### config.mk
export PLATFORM = ihp-sg13g2
export DESIGN_NAME = cacode_nco_multi
export DESIGN_NICKNAME = d
export VERILOG_FILES = /design/src/rtl/cacode_pkg.sv /design/src/rtl/cacode_chan.sv /design/src/rtl/cacode_nco_multi.sv
export SDC_FILE = /design/constraint.sdc
export NUM_CORES = 1
export LEC_CHECK = 0
export ABC_AREA = 1
export CAP_MARGIN = 20
export CORE_ASPECT_RATIO = 0.8
export CORE_MARGIN = 20
export CORE_UTILIZATION = 35
export CTS_CLUSTER_SIZE = 7
export DETAILED_ROUTE_END_ITERATION = 8
export DONT_BUFFER_PORTS = 1
export PLACE_DENSITY = 0.49
export SETUP_SLACK_MARGIN = 0.3
export SYNTH_ARGS = -nofsm -noshare
export SYNTH_HDL_FRONTEND = slang
export SYNTH_SLANG_ARGS = --single-unit
### constraint.sdc
create_clock -name clk -period 2.91 [get_ports clk]
set_input_delay 0.1455 -clock clk [delete_from_list [all_inputs] [get_ports clk]]
set_output_delay 0.1455 -clock clk [all_outputs]
set_load 0.05 [all_outputs]
### src/rtl/cacode_pkg.sv
// Shared constants, config record and LFSR helpers for the multi-channel GPS L1 C/A code generator.
package cacode_pkg;

   localparam logic [9:0]  G1_TAPS       = 10'b10_0000_0100;  // stages 3,10
   localparam logic [9:0]  G2_TAPS       = 10'b11_1010_0110;  // stages 2,3,6,8,9,10
   localparam logic [9:0]  SEED_ALL_ONES = 10'h3FF;
   localparam int unsigned CODE_LEN      = 1023;
   localparam logic [9:0]  IDX_LAST      = 10'(CODE_LEN - 1);
   localparam int unsigned OMEGA_MAX_W   = 32;

   typedef enum logic {
      MODE_FULL  = 1'b0,
      MODE_OMEGA = 1'b1
   } cfg_mode_e;

   typedef struct packed {
      cfg_mode_e              mode;
      logic                   en;
      logic [9:0]             g1;
      logic [9:0]             g2;
      logic [9:0]             idx;
      logic [3:0]             t0;
      logic [3:0]             t1;
      logic [OMEGA_MAX_W-1:0] omega;
   } cfg_t;

   function automatic logic [9:0] lfsr_step(input logic [9:0] state, input logic [9:0] taps);
      return {state[8:0], ^(state & taps)};
   endfunction

   function automatic logic g2_tap(input logic [9:0] g2, input logic [3:0] t);
      logic bit_v;
      if ((t >= 4'd1) && (t <= 4'd10)) begin
         bit_v = g2[t - 4'd1];
      end else begin
         bit_v = 1'b0;
      end
      return bit_v;
   endfunction

endpackage

### src/rtl/cacode_chan.sv
// One C/A code channel: NCO chip clock, G1/G2 LFSRs, chip index and PRN tap selection.
module cacode_chan
   import cacode_pkg::*;
#(
   parameter int NCO_W = 16
) (
   input  logic       clk,
   input  logic       rst,
   input  logic       load,
   input  logic       omega_upd,
   input  cfg_t       cfg,
   output logic       chip,
   output logic       chip_stb,
   output logic       epoch,
   output logic [9:0] chip_idx
);

   logic [9:0]       g1_r;
   logic [9:0]       g2_r;
   logic [9:0]       idx_r;
   logic [NCO_W-1:0] acc_r;
   logic [NCO_W-1:0] omega_r;
   logic             en_r;
   logic [3:0]       t0_r;
   logic [3:0]       t1_r;
   logic             stb_r;
   logic             epoch_r;
   logic [NCO_W:0]   sum_s;
   logic             carry_s;
   logic [9:0]       idx_load_s;
   logic [9:0]       idx_next_s;
   logic             unused_cfg_s;

   // NCO sum, carry qualification, clamped load index and wrapped next index
   always_comb begin
      sum_s   = {1'b0, acc_r} + {1'b0, omega_r};
      carry_s = en_r & sum_s[NCO_W];
      if (cfg.idx > IDX_LAST) begin
         idx_load_s = IDX_LAST;
      end else begin
         idx_load_s = cfg.idx;
      end
      if (idx_r == IDX_LAST) begin
         idx_next_s = 10'd0;
      end else begin
         idx_next_s = idx_r + 10'd1;
      end
   end

   // Channel state: reset, full load (wins over a coincident carry), or NCO/LFSR advance
   always_ff @(posedge clk) begin
      if (!rst) begin
         g1_r    <= SEED_ALL_ONES;
         g2_r    <= SEED_ALL_ONES;
         idx_r   <= 10'd0;
         acc_r   <= {NCO_W{1'b0}};
         omega_r <= {NCO_W{1'b0}};
         en_r    <= 1'b0;
         t0_r    <= 4'd2;
         t1_r    <= 4'd6;
         stb_r   <= 1'b0;
         epoch_r <= 1'b0;
      end else if (load) begin
         g1_r    <= cfg.g1;
         g2_r    <= cfg.g2;
         idx_r   <= idx_load_s;
         acc_r   <= {NCO_W{1'b0}};
         omega_r <= cfg.omega[NCO_W-1:0];
         en_r    <= cfg.en;
         t0_r    <= cfg.t0;
         t1_r    <= cfg.t1;
         stb_r   <= 1'b0;
         epoch_r <= 1'b0;
      end else begin
         stb_r   <= carry_s;
         epoch_r <= carry_s & (idx_r == IDX_LAST);
         if (en_r) begin
            acc_r <= sum_s[NCO_W-1:0];
         end
         if (carry_s) begin
            g1_r  <= lfsr_step(g1_r, G1_TAPS);
            g2_r  <= lfsr_step(g2_r, G2_TAPS);
            idx_r <= idx_next_s;
         end
         // The carry above used the old omega; the new one takes effect next cycle
         if (omega_upd) begin
            omega_r <= cfg.omega[NCO_W-1:0];
         end
      end
   end

   assign chip         = g1_r[9] ^ g2_tap(g2_r, t0_r) ^ g2_tap(g2_r, t1_r);
   assign chip_stb     = stb_r;
   assign epoch        = epoch_r;
   assign chip_idx     = idx_r;
   assign unused_cfg_s = ^{cfg.mode, cfg.omega};

endmodule

### src/rtl/cacode_nco_multi.sv
// NCH-channel C/A code generator with a shared single-slot valid/ready configuration port.
module cacode_nco_multi
   import cacode_pkg::*;
#(
   parameter  int NCH   = 4,
   parameter  int NCO_W = 16,
   localparam int CH_W  = (NCH > 1) ? $clog2(NCH) : 1
) (
   input  logic              clk,
   input  logic              rst,
   input  logic              cfg_valid,
   output logic              cfg_ready,
   input  logic [CH_W-1:0]   cfg_ch,
   input  logic              cfg_mode,
   input  logic              cfg_en,
   input  logic [9:0]        cfg_g1,
   input  logic [9:0]        cfg_g2,
   input  logic [9:0]        cfg_idx,
   input  logic [3:0]        cfg_t0,
   input  logic [3:0]        cfg_t1,
   input  logic [NCO_W-1:0]  cfg_omega,
   output logic [NCH-1:0]    chip,
   output logic [NCH-1:0]    chip_stb,
   output logic [NCH-1:0]    epoch,
   output logic [NCH*10-1:0] chip_idx
);

   cfg_t            pend_r;
   logic [CH_W-1:0] pend_ch_r;
   logic            pend_vld_r;
   logic [NCH-1:0]  load_s;
   logic [NCH-1:0]  omega_upd_s;

   // Single-entry holding register: capture when empty, drain into a channel on the next clock
   always_ff @(posedge clk) begin
      if (!rst) begin
         pend_vld_r <= 1'b0;
         pend_ch_r  <= {CH_W{1'b0}};
         pend_r     <= '0;
      end else if (pend_vld_r) begin
         pend_vld_r <= 1'b0;
      end else if (cfg_valid) begin
         pend_vld_r   <= 1'b1;
         pend_ch_r    <= cfg_ch;
         pend_r.mode  <= cfg_mode ? MODE_OMEGA : MODE_FULL;
         pend_r.en    <= cfg_en;
         pend_r.g1    <= cfg_g1;
         pend_r.g2    <= cfg_g2;
         pend_r.idx   <= cfg_idx;
         pend_r.t0    <= cfg_t0;
         pend_r.t1    <= cfg_t1;
         pend_r.omega <= OMEGA_MAX_W'(cfg_omega);
      end
   end

   // Channel decode; channel numbers at or above NCH match nothing and are dropped
   always_comb begin
      load_s      = {NCH{1'b0}};
      omega_upd_s = {NCH{1'b0}};
      for (int n = 0; n < NCH; n++) begin
         if (pend_vld_r && (pend_ch_r == CH_W'(n))) begin
            if (pend_r.mode == MODE_FULL) begin
               load_s[n] = 1'b1;
            end else begin
               omega_upd_s[n] = 1'b1;
            end
         end else begin
            load_s[n]      = 1'b0;
            omega_upd_s[n] = 1'b0;
         end
      end
   end

   for (genvar n = 0; n < NCH; n++) begin : g_chan
      cacode_chan #(
         .NCO_W(NCO_W)
      ) u_chan (
         .clk      (clk),
         .rst      (rst),
         .load     (load_s[n]),
         .omega_upd(omega_upd_s[n]),
         .cfg      (pend_r),
         .chip     (chip[n]),
         .chip_stb (chip_stb[n]),
         .epoch    (epoch[n]),
         .chip_idx (chip_idx[10*n +: 10])
      );
   end

   assign cfg_ready = ~pend_vld_r;

endmodule

==> results by group, run 1 <==
Run status
  – Outcome: finished with violations
  – Failing checks: hold timing

Clocking
  – Clock Sinks: 351
  – Num CTS Buffers: 60
  – TritonCTS clock tree: done
  – Htree depth: 3
  – Clk slew on worst S/H paths: 0.02 ns
  – Longest Clk Path Bufs: 3
  – Clock Latency Late Sink: 0.29 ns
  – Clk root buf: buf_16

Layout
  – Fraction of final layout cells sized beyond drive strength 1: 4.31%
  – Commonest non-fill, non-tap cell in the layout: nand2_1
  – Layout Nets: 3023
  – Footprint of the multi-input gates: 16000 sq um
  – Design area: 41800 sq um
  – Commonest cells after routing, fill and taps aside: 386 x nand2_1, 351 x dfrbpq_1, 351 x tiehi, 336 x a21oi_1, 322 x o21ai_1
  – Final core occ: 40.9%
  – Reg area: 17200 sq um
  – Ant. Diodes: 0
  – Fill count: 6417
  – Synthesis-to-layout area growth: 14.5%

Min path
  – Worst hold-check path type: in2reg
  – Hold EP: pend_r[10]
  – Worst hold start: rst
  – Hold Path Stages: 2

Yosys
  – Main flop type after synthesis: dfrbpq_1
  – Dominant cell type by area after synthesis: dfrbpq_1
  – Synthesized area per cell: 14.3 sq um
  – Cells after synthesis: 2559
  – Synth top area share: 47.2%
  – Yosys warnings: 1
  – Flops & latches, synth: 351
  – Synth top area cells: dfrbpq_1 47%, a21oi_1 8.4%, o21ai_1 8.0%, nand2_1 7.7%, nand3_1 6.1%
  – Sequential-to-total area share from yosys stat: 47.2%
  – Synth cell types: 33
  – Syn Std Cell Area: 36500 sq um

Power
  – Switching share of power: 17.5%
  – Sequential share of power: 54.6%
  – Power Internal: 10100 uW
  – Peak VDD IR: 8450 uV
  – LEAKAGE: 3.98 uW
  – P_sw: 2150 uW
  – Pwr/cell area: 293 nW/um^2
  – Power, Total: 12200 uW
  – Clock power frac: 39.8%
  – Gate power share: 5.6%

Critical path
  – Cell mode on critical path: nand2_2
  – Flop2flop setup slack: 0.58 ns
  – Slowest CP cell: dfrbpq_1
  – CP Cell Sequence: nand2_2 -> o21ai_1 -> nand2_1 -> nand2_2 -> nand2_2 -> nand2_2 -> nand2_1 -> nand3_1 -> nand3_1 -> nand2_2 -> nand2_2 -> o21ai_1 -> nand3_1 -> nand2_2 -> nand2_2 -> nand2b_1 -> nand2b_2 -> nand2b_2 -> nand2_2 -> buf_2 -> buf_1 -> nand3_1 -> a21oi_1
  – Reg-to-Reg End: g_chan[0].u_chan.chip_idx[7]
  – Critical Path Start Type: flop
  – CP delay by family, top: simple AND/OR/NAND/NOR gates
  – Worst setup EP type: flop
  – Worst-path fanout max: 8
  – Arrival @ worst endpoint: 2.50 ns
  – Reg2reg start: g_chan[0].u_chan.omega_r[0]
  – Buffers and inverters on the worst path: 2
  – Req. time, crit path: 3.07 ns
  – Worst r2r path cells: 23
  – Kind of critical path: reg2reg
  – CP max stage delay: 0.20 ns

Drt
  – Metal3 wire length: 37700 um
  – Vias/cell: 5.80
  – Routed len/inst: 26.5 um
  – Drt pass-1 iters: 5
  – Initial drt markers: 688
  – Drt drc: 0
  – Metal2 WL: 38800 um
  – WL Metal4: 2140 um
  – Final wirelength: 78600 um
  – Post-DRT Antenna Nets: 0
  – Vias: 17198

Timing
  – Measured slew at the worst slew-check pin: 0.573 ns
  – Final period util: 80.1%
  – Skew final: 0.00822 ns
  – Slew Limit Fails: 0
  – RSZ-0062 raised after global routing: false
  – Fmax achieved: 0.429 GHz
  – Hold_ws: -0.0304 ns
  – Max-slew headroom: 77.1%
  – Final hold violations: 20
  – Setup TNS: 0 ns
  – Min Tclk post-route: 2.33 ns
  – Final setup viols: 0
  – Max-fanout violation count: 0

Flow run
  – Max cap viols: 0

Floorplanning
  – Die W: 401 um
  – Tapcells: 0
  – Row cnt: 75
  – Die height: 329 um
  – Core region area: 102000 sq um
  – I/O pins: 114
  – Initial core utilization: 35.7%
  – Die area: 132000 sq um

Global route
  – Global-route wire length before repair: 120000 um
  – Initial antenna violation count: 0
  – Largest net degree at the start of global routing: 242
  – GRT Overall Usage: 7.75%
  – Grt ovf: 0
  – Vias in the first global route: 17424

Placement
  – DPL Wire Length: 59900 um
  – Gpl congestion: 0.460
  – Placed cell area: 38100 sq um
  – Port Buffers: 0
==> worst max path at each step <==
stage | from | end | slack (ns) | depth (start not counted)
2_1_floorplan | g_chan[3].u_chan.omega_r[0] | g_chan[3].u_chan.g1_r[8] | 1.01 | 25
3_3_place_gp | g_chan[0].u_chan.omega_r[0] | g_chan[0].u_chan.chip_idx[4] | 0.55 | 23
3_5_place_dp | g_chan[0].u_chan.omega_r[0] | g_chan[0].u_chan.chip_idx[4] | 0.54 | 23
4_1_cts | g_chan[0].u_chan.omega_r[0] | g_chan[0].u_chan.chip_idx[7] | 0.52 | 23
5_1_grt | g_chan[0].u_chan.omega_r[0] | g_chan[0].u_chan.g2_r[2] | 0.30 | 23
6_report | g_chan[0].u_chan.omega_r[0] | g_chan[0].u_chan.chip_idx[7] | 0.58 | 23
==> power by group through the flow <==
stage	Combinational [uW]	Sequential, uW	Clock (uW)
3_5_place_dp	645	6730	0
5_1_grt	779	6700	5140
2_1_floorplan	529	6680	0
4_1_cts	684	6690	4950
6_report	680	6680	4880
3_3_place_gp	638	6730	0
==> area by class of cell <==
class                      count  area share (%)
sequential                   351            41.2
multi-input combinational   1773            38.2
clock buffer                  66            7.17
tie                          351            6.10
timing repair buffer         210            4.52
inverter                     215            2.82
clock inverter                 1          0.0130
==> synthesized netlist by cell type (2+ instances only) <==
cell	count
buf_1	183
or2_1	24
buf_8	17
a22oi_1	31
nor3_1	22
nand2b_2	7
nand2b_1	40
buf_16	5
o21ai_1	322
nand2_2	46
nor4_1	7
a21o_1	3
nand3b_1	7
nand2_1	386
nand4_1	8
nor2_1	143
nor2b_1	37
a221oi_1	2
nand3_1	244
buf_2	5
xnor2_1	61
xor2_1	42
inv_1	214
buf_4	9
a21oi_1	336
dfrbpq_1	351
==> logic make-up after synthesis <==
family          share of synthesized area, %
mux                                   0.0498
buf+inv                                 9.07
flops                                   47.2
xor+xnor                                4.10
compound gates                          17.5
simple gates                            22.1
other cells                           0.0199
==> metrics by stage <==
step,std cells,setup slack [ns]
finish,2967,0.578
global route,2967,0.301
CTS,2966,0.515
detailed placement,2861,0.536
global placement,2861,0.555
floorplan,2909,1.01
==> metal layers <==
metal	GRT usage [%]	vias up	share of wire, %
Metal2	17.5	7721	49
Metal4	0.170	0	2.7
Metal5	0	-	0
Metal1	-	9161	-
Metal3	13.7	316	48
==> state kept, by name (all words and copies together) (netlist names), 16 cells and up <==
signal and flops:
g_chan.u_chan.acc_r 64, g_chan.u_chan.omega_r 64, pend_r 56, g_chan.u_chan.chip_idx 40
g_chan.u_chan.g1_r 40, g_chan.u_chan.g2_r 40, g_chan.u_chan.t0_r 16, g_chan.u_chan.t1_r 16
==> repair_timing <==
action / CTS / global route
gates resized for setup: 0 / 4
endpoints found under the setup margin: 0 / 18
hold buffers: 38 / 1
hold endpoints to repair: 32 / 1
setup buffers: 0 / 0
No activity file was read; power rests on OpenSTA's default activity.
==> run 2, diff against run 1 <==
- ABC_AREA: 1 -> 0
- PLACE_DENSITY: 0.49 -> 0.51
- clock period: 2.91 -> 2.1 ns (I/O delays scaled with it)
==> results by group, run 2 <==
Run status
  – Outcome: finished with violations (unchanged)
  – Failing checks: setup timing (was hold timing)

Critical path
  – Cell mode on critical path: a221oi_1 (was nand2_2)
  – Worst-path fanout max: 8 (unchanged)
  – Buffers and inverters on the worst path: 5 (was 2)
  – Critical Path Start Type: flop (unchanged)
  – Req. time, crit path: 2.25 ns (was 3.07 ns)
  – Slowest CP cell: a21o_2 (was dfrbpq_1)
  – Worst setup EP type: flop (unchanged)
  – CP Cell Sequence: or2_1 -> a221oi_1 -> buf_2 -> buf_1 -> o21ai_1 -> buf_2 -> a21oi_2 -> or4_1 -> o21ai_1 -> a221oi_1 -> a21o_2 -> a21o_2 -> buf_8 -> buf_1 -> a221oi_1 (was nand2_2 -> o21ai_1 -> nand2_1 -> nand2_2 -> nand2_2 -> nand2_2 -> nand2_1 -> nand3_1 -> nand3_1 -> nand2_2 -> nand2_2 -> o21ai_1 -> nand3_1 -> nand2_2 -> nand2_2 -> nand2b_1 -> nand2b_2 -> nand2b_2 -> nand2_2 -> buf_2 -> buf_1 -> nand3_1 -> a21oi_1)
  – Kind of critical path: reg2reg (unchanged)
  – Arrival @ worst endpoint: 2.40 ns (was 2.50 ns)
  – CP max stage delay: 0.22 ns (was 0.20 ns)
  – CP delay by family, top: compound AO/OA/AOI/OAI gates (was simple AND/OR/NAND/NOR gates)

Yosys
  – Synth top area cells: dfrbpq_1 45%, buf_1 6.0%, nand2_1 5.7%, a21oi_1 5.7%, nor2_1 3.6% (was dfrbpq_1 47%, a21oi_1 8.4%, o21ai_1 8.0%, nand2_1 7.7%, nand3_1 6.1%)
  – Syn Std Cell Area: 38600 sq um (was 36500 sq um)
  – Count leader, synth: dfrbpq_1 (was nand2_1)
  – Synth cell types: 39 (was 33)
  – Cells after synthesis: 2558 (was 2559)
  – Flops & latches, synth: 351 (unchanged)
  – Yosys warnings: 1 (unchanged)
  – Post-synth top cells: 351 x dfrbpq_1, 320 x buf_1, 305 x nand2_1, 241 x a21oi_1, 192 x nor2_1 (was 386 x nand2_1, 351 x dfrbpq_1, 336 x a21oi_1, 322 x o21ai_1, 244 x nand3_1)
  – Synth top area share: 44.6% (was 47.2%)
  – Sequential-to-total area share from yosys stat: 44.6% (was 47.2%)
  – Main flop type after synthesis: dfrbpq_1 (unchanged)
  – Synthesized area per cell: 15.1 sq um (was 14.3 sq um)
  – Dominant cell type by area after synthesis: dfrbpq_1 (unchanged)

Drt
  – Routed len/inst: 30.0 um (was 26.5 um)
  – Drt pass-1 iters: 5 (unchanged)
  – Final wirelength: 93900 um (was 78600 um)
  – Drt drc: 0 (unchanged)
  – Vias/cell: 6.05 (was 5.80)
  – Initial drt markers: 1148 (was 688)
  – Post-DRT Antenna Nets: 0 (unchanged)
  – Vias: 18933 (was 17198)

Clocking
  – Clock Latency Late Sink: 0.30 ns (was 0.29 ns)
  – Clk root buf: buf_16 (unchanged)
  – Clock Sinks: 351 (unchanged)
  – Longest Clk Path Bufs: 3 (unchanged)
  – Clk slew on worst S/H paths: 0.02 ns (about the same)
  – Num CTS Buffers: 60 (unchanged)
  – Htree depth: 3 (unchanged)
  – TritonCTS clock tree: done (unchanged)

Layout
  – Fraction of final layout cells sized beyond drive strength 1: 10.4% (was 4.31%)
  – Design area: 47200 sq um (was 41800 sq um)
  – Post-route insts no fill: 3130 (was 2967)
  – Ant. Diodes: 0 (unchanged)
  – Layout Nets: 3186 (was 3023)
  – Top Registers: g_chan.u_chan.acc_r x64, g_chan.u_chan.omega_r x64, pend_r x56 (unchanged)
  – Commonest non-fill, non-tap cell in the layout: buf_1 (was nand2_1)
  – Synthesis-to-layout area growth: 22.4% (was 14.5%)
  – Fill count: 6538 (was 6417)
  – Final core occ: 43.8% (was 40.9%)
  – Commonest cells after routing, fill and taps aside: 361 x buf_1, 351 x tiehi, 319 x dfrbpq_1, 294 x nand2_1, 200 x a21oi_1 (was 386 x nand2_1, 351 x dfrbpq_1, 351 x tiehi, 336 x a21oi_1, 322 x o21ai_1)

Timing
  – Worst Setup Slack, final: -0.156 ns (was 0.578 ns)
  – Hold_ws: 0.0570 ns (was -0.0304 ns)
  – Final period util: 107% (was 80.1%)
  – Measured slew at the worst slew-check pin: 0.523 ns (was 0.573 ns)
  – Setup TNS: -3.25 ns (was 0 ns)
  – Final hold violations: 0 (was 20)
  – Max-slew headroom: 79.2% (was 77.1%)
  – Skew final: 0.0116 ns (was 0.00822 ns)
  – Slew Limit Fails: 0 (unchanged)
  – Max-fanout violation count: 0 (unchanged)
  – RSZ-0062 raised after global routing: true (was false)
  – Fmax achieved: 0.443 GHz (was 0.429 GHz)
  – Min Tclk post-route: 2.26 ns (was 2.33 ns)
  – Final setup viols: 37 (was 0)

Floorplanning
  – Die area: 138000 sq um (was 132000 sq um)
  – Row cnt: 77 (was 75)
  – Tapcells: 0 (unchanged)
  – I/O pins: 114 (unchanged)
  – Die height: 337 um (was 329 um)
  – Core region area: 108000 sq um (was 102000 sq um)
  – Die W: 411 um (was 401 um)
  – Initial core utilization: 35.7% (about the same)

Power
  – Pwr/cell area: 354 nW/um^2 (was 293 nW/um^2)
  – LEAKAGE: 4.05 uW (was 3.98 uW)
  – Peak VDD IR: 6280 uV (was 8450 uV)

Placement
  – Gpl congestion: 0.472 (was 0.460)
  – Port Buffers: 0 (unchanged)
  – Placed cell count: 2794 (was 2861)
  – DPL Wire Length: 67100 um (was 59900 um)
  – Placed cell area: 40100 sq um (was 38100 sq um)

Global route
  – GRT Overall Usage: 8.49% (was 7.75%)
  – Global-route wire length before repair: 137000 um (was 120000 um)
  – Initial antenna violation count: 0 (unchanged)
  – Vias in the first global route: 18613 (was 17424)
  – Largest net degree at the start of global routing: 55 (was 242)
  – Grt ovf: 0 (unchanged)

Flow run
  – Max cap viols: 0 (unchanged)

Min path
  – Worst hold-check path type: in2reg (unchanged)
## run 2: cell count changes in the layout (fill, tap and decap cells not counted), sizes merged, moves of 57 or more
cell | before | now
a21oi | 337 | 248
nand2 | 432 | 306
nand3 | 244 | 78
a22oi | 31 | 88
inv | 216 | 68
a221oi | 2 | 74
and2 | 1 | 83
o21ai | 322 | 137
buf | 237 | 540
## run 2: timing repair
item,CTS,global route
pin swaps,116,96
hold buffers,62,0
resized for setup,132,117
hold endpoints to repair,112,0
setup endpoints to repair,138,162
setup buffers,148,48
## run 2: path summary, 6_finish.rpt
kind / from / end / slack [ns] / depth (start not counted)
min reg2reg: pend_r[63] / pend_r[63] / 0.31 / 2
max: g_chan[1].u_chan.omega_r[1] / g_chan[1].u_chan.g2_r[6] / -0.16 / 15
max reg2reg: g_chan[1].u_chan.omega_r[1] / g_chan[1].u_chan.g2_r[6] / -0.16 / 15
min: rst / g_chan[2].u_chan.acc_r[3] / 0.06 / 2
## run 2: cell type report
type / count / area (sq um) / share of cell area, %
clock buffer: 66 / 2990 / 6.34
inverter: 67 / 365 / 0.773
tie: 351 / 2550 / 5.40
clock inverter: 1 / 5.44 / 0.0115
sequential: 351 / 17300 / 36.6
multi-input combinational: 1758 / 18300 / 38.7
timing repair buffer: 536 / 5770 / 12.2
## run 2: power breakdown
part	internal, uW	switching (uW)
logic	270	494
registers	9000	140
clock network	4560	2260
## run 2: worst register-to-register path, stage by stage, from the launching register on
cell,delay (ns)
dfrbpq_2,0.20
or2_1,0.10
a221oi_1,0.08
buf_2,0.10
buf_1,0.07
o21ai_1,0.09
buf_2,0.12
a21oi_2,0.06
or4_1,0.21
o21ai_1,0.20
a221oi_1,0.17
a21o_2,0.20
a21o_2,0.22
buf_8,0.12
buf_1,0.07
a221oi_1,0.12
## run 2: cell families after synthesis
group                     count (synthesis)  share of synthesized area [%]
muxes                                    65                           3.47
DFF                                     351                           44.6
other                                     1                         0.0188
AOI/OAI and AO/OA                       567                           15.1
buffers and inverters                   448                           9.35
xor gates and xnor gates                145                           5.46
and+or+nand+nor                         981                           22.0
## run 2: metrics by stage
step / total power, uW / setup slack, ns
floorplan: 9610 / -0.00577
global placement: 9840 / 0.0194
detailed placement: 9850 / -0.0246
CTS: 16800 / 0.0536
global route: 17200 / -0.257
finish: 16700 / -0.156
## run 2: metal layers
metal | wire length, um | share of wire, % | track usage (%)
Metal2 | 48000 | 51 | 20.0
Metal4 | 3580 | 3.8 | 0.471
Metal5 | 10 | 0.011 | 0
Metal3 | 42400 | 45 | 14.1
==> run 3, diff against run 2 <==
- CELL_PAD_IN_SITES_DETAIL_PLACEMENT: default -> 0
- CELL_PAD_IN_SITES_GLOBAL_PLACEMENT: default -> 1
- PLACE_DENSITY: 0.51 -> 0.61
==> results by group, run 3 (synthesis gave the netlist of run 2 again) <==
Floorplanning
  – Die height: 337 um (unchanged)
  – I/O pins: 114 (unchanged)
  – Die W: 411 um (unchanged)
  – Initial core utilization: 35.7% (unchanged)
  – Tapcells: 0 (unchanged)
  – Row cnt: 77 (unchanged)
  – Core region area: 108000 sq um (unchanged)
  – Die area: 138000 sq um (unchanged)

Layout
  – Top Registers: g_chan.u_chan.acc_r x64, g_chan.u_chan.omega_r x64, pend_r x56 (unchanged)
  – Fill count: 6604 (was 6538)
  – Commonest cells after routing, fill and taps aside: 351 x tiehi, 328 x dfrbpq_1, 317 x buf_1, 294 x nand2_1, 213 x a21oi_1 (was 361 x buf_1, 351 x tiehi, 319 x dfrbpq_1, 294 x nand2_1, 200 x a21oi_1)
  – Ant. Diodes: 0 (unchanged)
  – Fraction of final layout cells sized beyond drive strength 1: 9.10% (was 10.4%)
  – Layout Nets: 3122 (was 3186)
  – Synthesis-to-layout area growth: 20.5% (was 22.4%)
  – Design area: 46500 sq um (was 47200 sq um)
  – Commonest non-fill, non-tap cell in the layout: tiehi (was buf_1)

Min path
  – Hold EP: g_chan[0].u_chan.acc_r[12] (was g_chan[2].u_chan.acc_r[3])
  – Worst hold start: rst (unchanged)
  – Hold Path Stages: 2 (unchanged)
  – Worst hold-check path type: in2reg (unchanged)

Timing
  – Max-slew headroom: 80.1% (was 79.2%)
  – Max-fanout violation count: 0 (unchanged)
  – Final hold violations: 0 (unchanged)
  – Min Tclk post-route: 2.14 ns (was 2.26 ns)
  – Slew Limit Fails: 0 (unchanged)
  – Skew final: 0.00922 ns (was 0.0116 ns)
  – Worst Setup Slack, final: -0.0383 ns (was -0.156 ns)
  – RSZ-0062 raised after global routing: true (unchanged)
  – Fmax achieved: 0.468 GHz (was 0.443 GHz)
  – Final period util: 102% (was 107%)
  – Measured slew at the worst slew-check pin: 0.500 ns (was 0.523 ns)
  – Final setup viols: 2 (was 37)
  – Setup TNS: -0.0423 ns (was -3.25 ns)

Critical path
  – Critical Path Start Type: flop (unchanged)
  – Flop2flop setup slack: -0.04 ns (was -0.16 ns)
  – Kind of critical path: reg2reg (unchanged)
  – Req. time, crit path: 2.27 ns (was 2.25 ns)
  – Reg2reg start: g_chan[1].u_chan.omega_r[1] (unchanged)
  – Worst r2r path cells: 25 (was 15)
  – Reg-to-Reg End: g_chan[1].u_chan.acc_r[2] (was g_chan[1].u_chan.g2_r[6])
  – Arrival @ worst endpoint: 2.31 ns (was 2.40 ns)
  – Worst-path fanout max: 3 (was 8)
  – Worst setup EP type: flop (unchanged)

Global route
  – GRT Overall Usage: 8.53% (was 8.49%)
  – Vias in the first global route: 18186 (was 18613)
  – Global-route wire length before repair: 136000 um (was 137000 um)
  – Initial antenna violation count: 1 (was 0)
  – Largest net degree at the start of global routing: 36 (was 55)
  – Grt ovf: 0 (unchanged)

Drt
  – Initial drt markers: 1047 (was 1148)
  – Drt pass-1 iters: 4 (was 5)
  – Final wirelength: 93700 um (was 93900 um)
  – Drt drc: 0 (unchanged)
  – Metal2 WL: 47300 um (was 48000 um)
  – Metal3 wire length: 43600 um (was 42400 um)
  – Routed len/inst: 30.6 um (was 30.0 um)
  – Post-DRT Antenna Nets: 0 (unchanged)
  – Vias/cell: 6.00 (was 6.05)
  – Vias: 18387 (was 18933)
  – WL Metal4: 2810 um (was 3580 um)

Power
  – LEAKAGE: 4.09 uW (was 4.05 uW)
  – Peak VDD IR: 18900 uV (was 6280 uV)
  – Power, Total: 16700 uW (about the same)
  – Pwr/cell area: 360 nW/um^2 (was 354 nW/um^2)

Clocking
  – TritonCTS clock tree: done (unchanged)
  – Clock Sinks: 351 (unchanged)
  – Clk root buf: buf_16 (unchanged)
  – Clock Latency Late Sink: 0.30 ns (about the same)
  – Htree depth: 3 (unchanged)
  – Num CTS Buffers: 60 (unchanged)
  – Longest Clk Path Bufs: 3 (unchanged)
  – Clk slew on worst S/H paths: 0.02 ns (about the same)

Run status
  – Failing checks: setup timing (unchanged)
  – Outcome: finished with violations (unchanged)

Placement
  – Gpl congestion: 0.475 (was 0.472)
  – Port Buffers: 0 (unchanged)
  – Placed cell area: 40100 sq um (about the same)
  – DPL Wire Length: 67100 um (about the same)
  – DP Worst Slack: -0.0377 ns (was -0.0246 ns)

Flow run
  – Max cap viols: 0 (unchanged)
[run 3: cell count changes in the layout (fill, tap and decap cells not counted), moves of 3 or more]
cell / change
a21oi_1: +13
a21oi_2: -13
buf_1: -44
buf_16: -6
buf_2: -24
buf_4: +3
buf_8: +4
dfrbpq_1: +9
dfrbpq_2: -9
dlygate4sd3_1: +3
nor4_1: +3
nor4_2: -3
[run 3: worst max-delay path by stage]
stage                                start                           end  slack, ns  cells past startpoint
3_3_place_gp     g_chan[1].u_chan.acc_r[0]  g_chan[1].u_chan.chip_idx[2]       0.02                     12
2_1_floorplan    g_chan[1].u_chan.acc_r[0]      g_chan[1].u_chan.g2_r[7]     -0.006                     18
6_report       g_chan[1].u_chan.omega_r[1]     g_chan[1].u_chan.acc_r[2]      -0.04                     25
5_1_grt        g_chan[1].u_chan.omega_r[1]     g_chan[1].u_chan.acc_r[2]      -0.23                     25
4_1_cts        g_chan[1].u_chan.omega_r[0]      g_chan[1].u_chan.g1_r[5]       0.07                     12
3_5_place_dp     g_chan[1].u_chan.acc_r[0]  g_chan[1].u_chan.chip_idx[2]      -0.04                     12
[run 3: report_power, final]
part,switching [uW],total (uW),internal [uW]
sequential,136,9140,9000
clock,2250,6810,4560
combinational,504,773,269
[run 3: metrics by stage]
step / cells / utilization, % / hold slack [ns]
after global routing: 3066 / 43.1 / 0.0825
after detailed placement: 2790 / 37.2 / 0.217
after floorplan: 2908 / - / 0.211
after global placement: 2790 / 37.2 / 0.215
after CTS: 3006 / 42.1 / 0.0542
final: 3066 / 43.1 / 0.0653
[run 3: cell type report]
cell class | count | area, sq um | share of cell area (%)
multi-input cells | 1758 | 18200 | 39.1
flip-flops and latches | 351 | 17200 | 37.1
repair buffers | 472 | 5150 | 11.1
clock buffers | 66 | 2990 | 6.44
tie cells | 351 | 2550 | 5.48
inverters | 67 | 365 | 0.785
clock inverters | 1 | 5.44 | 0.0117
[run 3: worst max-delay path: stages, from the launching register on]
cell      delay [ns]
dfrbpq_1        0.20
or2_1           0.10
buf_1           0.08
buf_1           0.08
buf_1           0.08
buf_1           0.07
buf_1           0.06
buf_1           0.06
buf_1           0.06
buf_1           0.06
buf_1           0.07
buf_1           0.08
buf_1           0.08
buf_1           0.06
buf_1           0.06
buf_1           0.06
buf_1           0.06
buf_1           0.06
buf_1           0.06
buf_1           0.06
buf_1           0.06
a21o_1          0.11
xor2_1          0.10
nand2_1         0.07
xor2_1          0.11
nor2_1          0.05
[run 3: per-layer routing]
metal / part of all wire [%] / vias to the layer above / GRT usage [%]
Metal4: 3.0 / 4 / 0.294
Metal2: 50 / 8469 / 19.8
Metal5: 0.011 / - / 0
Metal1: - / 9542 / -
Metal3: 46 / 372 / 14.6
[run 3: what timing repair did]
| item | 4_1_cts | 5_1_grt |
|---|---|---|
| hold endpoints to repair | 93 | 0 |
| resized for setup | 102 | 101 |
| endpoints found under the setup margin | 137 | 163 |
| pin swaps | 88 | 103 |
| setup buffers | 84 | 52 |
| hold buffers | 65 | 0 |
